`src/rtl/risc_control_unit_pkg.sv`:
```
// Shared encodings for the 8-bit RISC control unit: opcodes, FSM states, bus selects, IR fields.
// Latency: n/a (constants and types only).
// Backpressure: n/a.
package risc_control_unit_pkg;

  // Instruction field positions inside the IR
  localparam int OP_MSB   = 7;
  localparam int OP_LSB   = 4;
  localparam int SRC_MSB  = 3;
  localparam int SRC_LSB  = 2;
  localparam int DEST_MSB = 1;
  localparam int DEST_LSB = 0;

  typedef enum logic [3:0] {
    OP_NOP = 4'd0,
    OP_ADD = 4'd1,
    OP_SUB = 4'd2,
    OP_AND = 4'd3,
    OP_NOT = 4'd4,
    OP_RD  = 4'd5,
    OP_WR  = 4'd6,
    OP_BR  = 4'd7,
    OP_BRZ = 4'd8
  } opcode_e;

  // Encodings 12..15 are unreachable and recover to S_IDLE
  typedef enum logic [3:0] {
    S_IDLE = 4'd0,
    S_FET1 = 4'd1,
    S_FET2 = 4'd2,
    S_DEC  = 4'd3,
    S_EX1  = 4'd4,
    S_RD1  = 4'd5,
    S_RD2  = 4'd6,
    S_WR1  = 4'd7,
    S_WR2  = 4'd8,
    S_BR1  = 4'd9,
    S_BR2  = 4'd10,
    S_HALT = 4'd11
  } state_e;

  // Bus_1 sources: 0..3 select R0..R3 directly
  localparam logic [2:0] BUS1_PC = 3'd4;

  localparam logic [1:0] BUS2_ALU  = 2'd0;
  localparam logic [1:0] BUS2_BUS1 = 2'd1;
  localparam logic [1:0] BUS2_MEM  = 2'd2;

endpackage

```
`src/rtl/risc_control_unit.sv`:
```
// Multi-cycle control FSM for the 8-bit RISC machine; sole source of datapath strobes and bus selects.
// Latency: outputs are combinational from the current state and IR; one state step per clock.
// Backpressure: none; the datapath always accepts the strobes issued each cycle.
module risc_control_unit
  import risc_control_unit_pkg::*;
#(
  parameter int word_size  = 8,
  parameter int op_size    = 4,
  parameter int state_size = 4
) (
  input  logic                  clk,
  input  logic                  rst,
  input  logic [word_size-1:0]  instruction,
  input  logic                  zero_flag,
  output logic [3:0]            load_reg,
  output logic                  load_pc,
  output logic                  inc_pc,
  output logic                  load_ir,
  output logic                  load_add_r,
  output logic                  load_reg_y,
  output logic                  load_reg_z,
  output logic [2:0]            bus1_sel,
  output logic [1:0]            bus2_sel,
  output logic                  mem_write,
  output logic                  halted,
  output logic [state_size-1:0] state
);

  logic [op_size-1:0]    opcode;
  logic [1:0]            src;
  logic [1:0]            dest;
  logic [state_size-1:0] state_q;
  logic [state_size-1:0] state_d;

  assign opcode = instruction[OP_MSB:OP_LSB];
  assign src    = instruction[SRC_MSB:SRC_LSB];
  assign dest   = instruction[DEST_MSB:DEST_LSB];
  assign state  = state_q;

  // State register; reset takes effect immediately so an aborted instruction leaves no strobe behind
  always_ff @(posedge clk or posedge rst) begin
    if (rst) state_q <= S_IDLE;
    else     state_q <= state_d;
  end

  // Next-state sequencing from the current state, opcode and zero flag
  always_comb begin
    state_d = S_IDLE;
    case (state_q)
      S_IDLE: state_d = S_FET1;
      S_FET1: state_d = S_FET2;
      S_FET2: state_d = S_DEC;
      S_DEC: begin
        case (opcode)
          OP_NOP, OP_NOT:         state_d = S_FET1;
          OP_ADD, OP_SUB, OP_AND: state_d = S_EX1;
          OP_RD:                  state_d = S_RD1;
          OP_WR:                  state_d = S_WR1;
          OP_BR:                  state_d = S_BR1;
          OP_BRZ:                 state_d = zero_flag ? S_BR1 : S_FET1;
          default:                state_d = S_HALT;
        endcase
      end
      S_EX1:  state_d = S_FET1;
      S_RD1:  state_d = S_RD2;
      S_RD2:  state_d = S_FET1;
      S_WR1:  state_d = S_WR2;
      S_WR2:  state_d = S_FET1;
      S_BR1:  state_d = S_BR2;
      S_BR2:  state_d = S_FET1;
      S_HALT: state_d = S_HALT;
      default: state_d = S_IDLE;
    endcase
  end

  // Output decode; every strobe and select defaults to 0 so idle and unknown states are quiet
  always_comb begin
    load_reg   = 4'b0000;
    load_pc    = 1'b0;
    inc_pc     = 1'b0;
    load_ir    = 1'b0;
    load_add_r = 1'b0;
    load_reg_y = 1'b0;
    load_reg_z = 1'b0;
    bus1_sel   = 3'd0;
    bus2_sel   = BUS2_ALU;
    mem_write  = 1'b0;
    halted     = 1'b0;
    case (state_q)
      S_FET1: begin
        bus1_sel   = BUS1_PC;
        bus2_sel   = BUS2_BUS1;
        load_add_r = 1'b1;
        inc_pc     = 1'b1;
      end
      S_FET2: begin
        bus2_sel = BUS2_MEM;
        load_ir  = 1'b1;
      end
      S_DEC: begin
        case (opcode)
          OP_ADD, OP_SUB, OP_AND: begin
            bus1_sel   = {1'b0, src};
            bus2_sel   = BUS2_BUS1;
            load_reg_y = 1'b1;
          end
          OP_NOT: begin
            bus1_sel   = {1'b0, src};
            bus2_sel   = BUS2_ALU;
            load_reg_z = 1'b1;
            load_reg   = 4'b0001 << dest;
          end
          OP_RD, OP_WR, OP_BR: begin
            bus1_sel   = BUS1_PC;
            bus2_sel   = BUS2_BUS1;
            load_add_r = 1'b1;
          end
          OP_BRZ: begin
            if (zero_flag) begin
              bus1_sel   = BUS1_PC;
              bus2_sel   = BUS2_BUS1;
              load_add_r = 1'b1;
            end else begin
              // Untaken branch: step the PC over the address byte
              inc_pc = 1'b1;
            end
          end
          default: ;
        endcase
      end
      S_EX1: begin
        bus1_sel   = {1'b0, dest};
        bus2_sel   = BUS2_ALU;
        load_reg_z = 1'b1;
        load_reg   = 4'b0001 << dest;
      end
      S_RD1, S_WR1: begin
        bus2_sel   = BUS2_MEM;
        load_add_r = 1'b1;
        inc_pc     = 1'b1;
      end
      S_RD2: begin
        bus2_sel = BUS2_MEM;
        load_reg = 4'b0001 << dest;
      end
      S_WR2: begin
        bus1_sel  = {1'b0, src};
        mem_write = 1'b1;
      end
      S_BR1: begin
        bus2_sel   = BUS2_MEM;
        load_add_r = 1'b1;
      end
      S_BR2: begin
        bus2_sel = BUS2_MEM;
        load_pc  = 1'b1;
      end
      S_HALT: halted = 1'b1;
      default: ;
    endcase
  end

endmodule

```
`config.mk`:
```
export PLATFORM = asap7
export DESIGN_NAME = risc_control_unit
export DESIGN_NICKNAME = d
export VERILOG_FILES = /design/src/rtl/risc_control_unit_pkg.sv /design/src/rtl/risc_control_unit.sv
export SDC_FILE = /design/constraint.sdc
export NUM_CORES = 1
export LEC_CHECK = 0
export ABC_AREA = 1
export BUFFER_PORTS_ARGS = -buffer_cell BUFx2_ASAP7_75t_R
export CAP_MARGIN = 20
export CORE_UTILIZATION = 45
export CORNER = BC
export DETAILED_ROUTE_END_ITERATION = 10
export PLACE_DENSITY_LB_ADDON = 0.25
export REMOVE_ABC_BUFFERS = 1
export SLEW_MARGIN = 20
export SYNTH_ARGS = -nofsm -noshare
export SYNTH_HDL_FRONTEND = slang
export SYNTH_SLANG_ARGS = --single-unit
```
`constraint.sdc`:
```
# times in ps, capacitances in fF
create_clock -name clk -period 220 [get_ports clk]
set_input_delay 33 -clock clk [delete_from_list [all_inputs] [get_ports clk]]
set_output_delay 33 -clock clk [all_outputs]
set_load 5 [all_outputs]
```
==> flow_summary.yaml, run 1 <==
clock_tree:
  cts_tree: "built"
  cts_num_sinks: 4
  clock_tree.buffer_depth: 2
  cts_root_buf: "BUFx2"
  cts-hold-fix-buffers: 0
  cts_clock_pin_slew_for_the_worst_setup_and_hold_paths_ps: 8
  clk-insertion-delay-late_ps: 26
  cts_max_level: 1
  cts_buffers: 3
drt:
  m4_wl_post_dr_um: 25
  avgViaCountPerCell: 5.43
  antenna_violating_nets_post_route: 0
  vias: 917
  drt-wirelength-per-cell_um: 1.41
  maxUsedRoutingLayer: "M5"
  detailroute.wirelength.m3_um: 121
  drt-initial-drc-count: 17
  firstDrtPassIters: 2
  drt-m2-wl_um: 78
  total_routed_wirelength_um: 238
  detail_route.drc_violations: 0
synth:
  yosys_warnings: 1
  post_synth_instance_area_um2: 9.96
  synth.yosys.seq_area_share_pct: 15.2
  netlist_instances: 92
  postSynthAreaPerCell_um2: 0.108
  yosys.cell_types.count: 25
  synth-seq-cells: 4
timing:
  worst_pin_slew_ps: 42.3
  achievable-frequency_mhz: 4660
  timing.setup.tns_ps: 0
  worst_slack_ps: 5.33
  setup_viol_count_final: 0
  final.min_clock_period_ps: 215
  final_min_period_over_clock_period_pct: 97.6
  slew_viol_final: 0
  max-slew-margin-rel_pct: 86.8
  fin_worst_skew_ps: 1.25
  timing.final.hold_violations: 0
  rsz0062_at_grt: "yes"
final_layout:
  final_net_count: 148
  post-route-util_pct: 65.8
  area.growth.synth_to_final_pct: 40.9
  nFillCells: 141
  layout_common_cells: "30 x BUFx2, 17 x NAND2x1, 12 x BUFx3, 10 x INVx1, 10 x OAI21x1"
  layout_cell_share_with_drive_strength_beyond_1_pct: 47.4
  largest_register_ff_count: 4
  multi_input_logic_area_um2: 7.19
  seq_area_um2: 1.52
  most_common_cell_after_layout_fill_and_taps_aside: "BUFx2"
  antenna-diode-count: 0
placement:
  detailed_place_hpwl_um: 193
  place_congestion: 0.499
  detailedPlace.worstSlack_ps: 21.2
  buffer_ports.inserted: 31
die:
  io-pin-count: 32
  core_region_area_um2: 21.3
  die_y_um: 6.70
  initial_utilization_pct: 46.7
  floorplan.die_area_um2: 44.9
  die-width_um: 6.70
  rows: 17
setup_path:
  timing_worst_setup_path_type: "flop to primary output"
  worstPathArrival_ps: 182
  worst_path_largest_cell_delay_ps: 55
  rr_startpoint: "state[3]"
  worstSetupStartpoint: "state[2]"
  critical_path.startpoint_type: "flop"
  critPathRequiredTime_ps: 187
  critPathTopFamily: "flip-flops"
  crit_slowest_cell: "DFFASRHQNx1"
  critPathMaxFanout: 6
  critical_path_buf_inv_count: 1
  timing.critical_path.cells: "AND2x4 -> NAND2x2 -> OA21x2 -> NOR3x1 -> BUFx3"
  worstSetupEndpointType: "primary output"
status:
  run_status: "finished, final reports clean"
pwr:
  vdd.ir_drop.worst_v: 0.0127
  power.leakage_nw: 8.51
  power.density_nw_per_um2: 38400
  post-layout-total-power_uw: 538
global_route:
  first_global_vias: 908
  first_pass_grt_wire_length_um: 373
  grt_usage_pct: 6.68
  grt_start_max_net_pins: 10
  grt-ovfl-total: 0
worst_hold_path:
  timing.hold.worst.class: "primary input to async pin"
run:
  max_cap_violations: 0
## report_power, final
part,internal [mW],switching (mW)
clock,0.0179,0.0113
combinational,0.175,0.268
sequential,0.0445,0.0206
## Yosys cell counts (all sizes together)
library cell	number	area, um2
NAND2	19	1.78
INV	17	0.919
OAI21	10	1.17
NOR2	9	0.904
AND3	8	0.700
AND2	4	0.467
DFFASRHQN	4	1.52
NOR3	4	0.642
AO21	3	0.262
AOI21	2	0.233
BUF	2	0.292
OA21	2	0.204
OR2	2	0.175
AND4	1	0.102
AO22	1	0.146
OA211	1	0.117
OA22	1	0.146
OAI22	1	0.146
TIEHI	1	0.0437
## through the flow
step / cells / instance area, um2 / hold WS [ps]
floorplan: 93 / 9.80 / 28.3
global placement: 159 / 13.1 / 42.3
detailed placement: 159 / 13.1 / 42.3
CTS: 167 / 13.8 / 9.61
global route: 169 / 14.0 / 8.26
finish: 169 / 14.0 / 9.30
## cell families after synthesis
| family | Yosys count | share of synthesized area [%] |
|---|---|---|
| AO/OA/AOI/OAI | 21 | 24.3 |
| flip-flops | 4 | 15.2 |
| buffers and inverters | 19 | 12.2 |
| other | 1 | 0.439 |
| AND/OR/NAND/NOR | 47 | 47.9 |
## worst reg2reg max path: stages, from the launching register on
cell         delay, ps
DFFASRHQNx1         52
BUFx3               22
BUFx3               14
INVx2                9
NAND2x1             15
OAI22x1             15
AOI21x1             10
NAND2x1              8
## area by class of cell
cell class | count | area share (%)
inverters | 17 | 6.55
repair buffers | 39 | 21.5
multi-input cells | 68 | 51.2
flip-flops and latches | 4 | 10.8
tie cells | 4 | 1.25
clock buffers | 3 | 1.56
well taps | 34 | 7.07
## path summary, 6_finish.rpt
path	to	slack, ps	cells after the start
hold reg to reg	state[0]	74	3
hold / removal	state[0]	9	2
setup / recovery	load_reg[2]	5	5
max in group asynchronous	state[2]	200	2
min in group clk	state[1]	36	4
setup reg to reg	state[3]	60	7
## layer usage
layer | global-route usage, % | vias to the layer above
M2 | 13.0 | 467
M3 | 13.4 | 56
M1 | - | 377
M4 | 3.40 | 17
M5 | 3.08 | 0
M7 | 0 | -
M6 | 0 | 0
## what timing repair did
action	in CTS	in global routing
setup buffers	5	2
endpoints found under the setup margin	7	6
cloned	0	0
pin swaps	2	3
resized for setup	0	4
Power figures use the tool's default switching activity.
==> inputs of run 2 (changes only) <==
--- a/config.mk
+++ b/config.mk
@@ -11,7 +11,7 @@
 export CORE_UTILIZATION = 45
 export CORNER = BC
 export DETAILED_ROUTE_END_ITERATION = 10
-export PLACE_DENSITY_LB_ADDON = 0.25
+export PLACE_DENSITY = 0.75
 export REMOVE_ABC_BUFFERS = 1
 export SLEW_MARGIN = 20
 export SYNTH_ARGS = -nofsm -noshare
==> flow_summary.yaml, run 2 (same netlist as run 1, synthesis figures left out) <==
status:
  run_status: "finished, final reports clean"
timing:
  max-slew-margin-rel_pct: 86.7
  worst_pin_slew_ps: 42.6
  final.min_clock_period_ps: 214
  setup_viol_count_final: 0
  final_min_period_over_clock_period_pct: 97.4
  fin_worst_skew_ps: 0.920
  worst_slack_ps: 5.68
  timing.final.hold_violations: 0
  slew_viol_final: 0
  achievable-frequency_mhz: 4670
drt:
  firstDrtPassIters: 2
  detailroute.wirelength.m3_um: 99
  vias: 897
  antenna_violating_nets_post_route: 0
  drt-wirelength-per-cell_um: 1.22
  drt-m2-wl_um: 70
  detail_route.drc_violations: 0
  m4_wl_post_dr_um: 21
  avgViaCountPerCell: 5.34
  total_routed_wirelength_um: 205
  maxUsedRoutingLayer: "M5"
  drt-initial-drc-count: 1
setup_path:
  critPathTopFamily: "simple AND/OR/NAND/NOR gates"
  worst_path_largest_cell_delay_ps: 41
  crit_slowest_cell: "DFFASRHQNx1"
  timing_worst_setup_path_type: "flop to primary output"
  critPathMaxFanout: 6
  critPathRequiredTime_ps: 187
  worstSetupStartpoint: "state[2]"
  worstSetupEndpointType: "primary output"
  timing.critical_path.cells: "BUFx3 -> AND2x4 -> NAND2x2 -> OA21x2 -> NOR3x1 -> BUFx2"
  critical_path_buf_inv_count: 2
  critical_path.startpoint_type: "flop"
  rr_startpoint: "state[3]"
  worstPathArrival_ps: 181
final_layout:
  layout_common_cells: "34 x BUFx2, 17 x NAND2x1, 10 x INVx1, 10 x OAI21x1, 8 x AND3x1"
  final_net_count: 147
  most_common_cell_after_layout_fill_and_taps_aside: "BUFx2"
  layout_cell_share_with_drive_strength_beyond_1_pct: 47.0
  antenna-diode-count: 0
  largest_register_ff_count: 4
  area.growth.synth_to_final_pct: 40.1
die:
  die_y_um: 6.70
  io-pin-count: 32
  core_region_area_um2: 21.3
  floorplan.die_area_um2: 44.9
  rows: 17
  initial_utilization_pct: 46.7
  die-width_um: 6.70
global_route:
  first_pass_grt_wire_length_um: 343
  grt_usage_pct: 6.02
  first_global_vias: 883
  grt_start_max_net_pins: 8
  grt-ovfl-total: 0
clock_tree:
  cts_clock_pin_slew_for_the_worst_setup_and_hold_paths_ps: 7
  cts_max_level: 1
  clk-insertion-delay-late_ps: 25
  cts_tree: "built"
  cts_buffers: 3
  clock_tree.buffer_depth: 2
  cts_num_sinks: 4
  cts_root_buf: "BUFx2"
pwr:
  post-layout-total-power_uw: 534
  vdd.ir_drop.worst_v: 0.0126
  power.density_nw_per_um2: 38300
  power.leakage_nw: 8.33
placement:
  buffer_ports.inserted: 31
  place_congestion: 0.461
  detailed_place_hpwl_um: 183
  detailedPlace.worstSlack_ps: 23.0
run:
  max_cap_violations: 0
worst_hold_path:
  timing.hold.worst.class: "primary input to async pin"
==> run 2: path summary, 6_finish.rpt <==
path	end	cells after the start	slack, ps
max	load_reg[3]	6	6
min	state[0]	2	11
max reg2reg	state[1]	7	63
min reg2reg	state[3]	4	74
max in group asynchronous	state[2]	2	200
min in group clk	state[3]	4	36
==> run 2: repair_timing <==
action	CTS	global route
setup endpoints to repair	7	8
resized for setup	0	1
setup buffers	4	2
hold buffers	0	0
pin swaps	0	0
gates cloned	0	0
==> run 2: power breakdown <==
group | internal [mW] | leakage (nW) | switching [mW]
logic | 0.175 | 7.74 | 0.272
registers | 0.0445 | 0.454 | 0.0143
clock network | 0.0179 | 0.130 | 0.0104
==> run 2: area by class of cell <==
| type | instances | area [um2] |
|---|---|---|
| clock buffers | 3 | 0.219 |
| fillers | 145 | 7.36 |
| inverters | 17 | 0.933 |
| multi-input cells | 68 | 7.19 |
| flip-flops and latches | 4 | 1.52 |
| well taps | 34 | 0.991 |
| tie cells | 4 | 0.175 |
| repair buffers | 38 | 2.93 |
==> run 2: per-layer routing <==
layer	track usage, %	vias up
M6	0	0
M5	3.28	0
M3	12.8	47
M2	10.4	455
M4	2.92	20
M1	-	375
M7	0	-
==> run 2: per-stage QoR <==
step	util, %	std cells	setup TNS, ps	cell area, um2	hold WS [ps]
final	65.5	168	0	14.0	10.7
after global routing	65.5	168	-0.311	14.0	9.73
after CTS	64.3	166	0	13.7	10.7
after detailed placement	61.6	159	0	13.1	42.5
after global placement	61.6	159	0	13.1	42.4
after floorplan	-	93	0	9.80	28.3
==> inputs of run 3 (changes only) <==
--- a/config.mk
+++ b/config.mk
@@ -6,12 +6,11 @@
 export NUM_CORES = 1
 export LEC_CHECK = 0
 export ABC_AREA = 1
-export BUFFER_PORTS_ARGS = -buffer_cell BUFx2_ASAP7_75t_R
 export CAP_MARGIN = 20
 export CORE_UTILIZATION = 45
 export CORNER = BC
 export DETAILED_ROUTE_END_ITERATION = 10
-export PLACE_DENSITY = 0.75
+export DONT_BUFFER_PORTS = 1
 export REMOVE_ABC_BUFFERS = 1
 export SLEW_MARGIN = 20
 export SYNTH_ARGS = -nofsm -noshare
==> flow_summary.yaml, run 3 (same netlist as run 1, synthesis figures left out) <==
status:
  run_status: "finished, final reports clean"
die:
  floorplan.die_area_um2: 44.9
  die-width_um: 6.70
  core_region_area_um2: 21.3
  die_y_um: 6.70
  io-pin-count: 32
  initial_utilization_pct: 46.7
  rows: 17
setup_path:
  rr_startpoint: "state[2]"
  critPathTopFamily: "simple AND/OR/NAND/NOR gates"
  worstSetupEndpointType: "primary output"
  worst-r2r-cell-count: 5
  timing.critical_path.cells: "AND2x4 -> NAND2x2 -> OA21x2 -> NOR3x1"
  worstPathArrival_ps: 184
  critPathRequiredTime_ps: 187
  timing_worst_setup_path_type: "flop to primary output"
  worstSetupStartpoint: "state[2]"
  crit_cells: 4
  worst_path_largest_cell_delay_ps: 59
  crit_slowest_cell: "DFFASRHQNx1"
  critical_path_buf_inv_count: 0
  critical_path.startpoint_type: "flop"
  critPathMaxFanout: 6
global_route:
  use_m4_pct: 2.04
  m3_usage_grt_pct: 11.1
  grt_usage_pct: 5.41
  grt_most_used_layer: "M3"
  grt_start_max_net_pins: 8
  grt-ovfl-total: 0
  first_pass_grt_wire_length_um: 308
  grt_use_m2_pct: 10.8
  first_global_vias: 755
drt:
  drt-wirelength-per-cell_um: 1.37
  detail_route.drc_violations: 0
  detailroute.wirelength.m3_um: 89
  drt-initial-drc-count: 24
  drt-m2-wl_um: 66
  total_routed_wirelength_um: 189
  firstDrtPassIters: 2
  antenna_violating_nets_post_route: 0
  vias: 770
  avgViaCountPerCell: 5.58
  m4_wl_post_dr_um: 16
timing:
  timing.final.hold_violations: 0
  rsz0062_at_grt: "yes"
  setup_viol_count_final: 0
  final.min_clock_period_ps: 217
  worst_slack_ps: 3.37
  achievable-frequency_mhz: 4620
  max-slew-margin-rel_pct: 84.3
  final_min_period_over_clock_period_pct: 98.5
  fin_worst_skew_ps: 0.763
  timing.setup.tns_ps: 0
  worst_pin_slew_ps: 50.2
  worst_hold_slack_ps: 10.4
  slew_viol_final: 0
final_layout:
  nFillCells: 137
  layout_cell_share_with_drive_strength_beyond_1_pct: 31.7
  post_layout_nonfiller_instances: 138
  area.growth.synth_to_final_pct: 18.0
  largest_register_ff_count: 4
  multi_input_logic_area_um2: 7.19
  final_area_um2: 11.8
  antenna-diode-count: 0
  layout_common_cells: "17 x NAND2x1, 10 x INVx1, 10 x OAI21x1, 8 x AND3x1, 7 x NOR2x1"
  most_common_cell_after_layout_fill_and_taps_aside: "NAND2x1"
  final_net_count: 117
  seq_area_um2: 1.52
pwr:
  pwr-share-clk_pct: 6.0
  power.leakage_nw: 6.64
  vdd.ir_drop.worst_v: 0.00873
  switching_share_pct: 59.2
  power.sequential.fraction_pct: 13.2
  internal_power_uw: 193
  combinationalPowerShare_pct: 80.8
  switching_power_uw: 280
  power.density_nw_per_um2: 40200
clock_tree:
  clk-insertion-delay-late_ps: 25
  clock_tree.buffer_depth: 2
  cts_max_level: 1
  cts_buffers: 3
  cts_root_buf: "BUFx2"
  cts_tree: "built"
  cts_clock_pin_slew_for_the_worst_setup_and_hold_paths_ps: 7
  cts_num_sinks: 4
placement:
  buffer_ports.inserted: 0
  detailed_place_hpwl_um: 173
  placed_area_um2: 11.1
  detailedPlace.worstSlack_ps: 30.0
  place_congestion: 0.466
  place_inst: 131
worst_hold_path:
  timing.hold.worst.class: "primary input to async pin"
run:
  max_cap_violations: 0
run 3: final cells by class:
type | count | area share, %
flip-flops and latches | 4 | 12.9
well taps | 34 | 8.44
inverters | 17 | 7.82
tie cells | 4 | 1.49
repair buffers | 8 | 6.33
multi-input cells | 68 | 61.2
clock buffers | 3 | 1.86
run 3: timing repair:
item	in CTS	in global routing
hold buffers	1	0
setup endpoints to repair	0	6
setup buffers	0	3
gates resized for setup	0	0
endpoints found under the hold margin	4	0
run 3: path summary, 6_finish.rpt:
kind,endpoint,slack [ps]
max,load_reg[2],3
min in group clk,state[1],21
min,state[3],10
max in group asynchronous,state[1],200
max reg2reg,state[3],64
min reg2reg,state[0],74
run 3: power by group through the flow:
stage | Sequential [mW] | Combinational [mW] | Clock (mW)
after detailed placement | 0.0751 | 0.354 | 0
after global routing | 0.0634 | 0.397 | 0.0302
after global placement | 0.0754 | 0.354 | 0
after floorplan | 0.0790 | 0.309 | 0
after CTS | 0.0748 | 0.356 | 0.0286
final | 0.0625 | 0.382 | 0.0285
run 3: worst register-to-register path, delay by kind of cell (launching register included):
family	cells	stage delay, ps
flops	1	59
compound gates	1	13
simple gates	3	49
buf+inv	1	21
run 3: stage by stage:
| stage | utilization [%] | power (mW) |
|---|---|---|
| after floorplan | - | 0.388 |
| after global placement | 52.3 | 0.429 |
| after detailed placement | 52.3 | 0.429 |
| after CTS | 53.6 | 0.459 |
| after global routing | 55.1 | 0.491 |
| final | 55.1 | 0.473 |
run 3: metal layers:
layer	vias to the layer above	part of all wire, %
M1	315	-
M2	395	35
M3	38	47
M4	22	8.5
M5	0	8.5
M6	0	0
M7	-	0
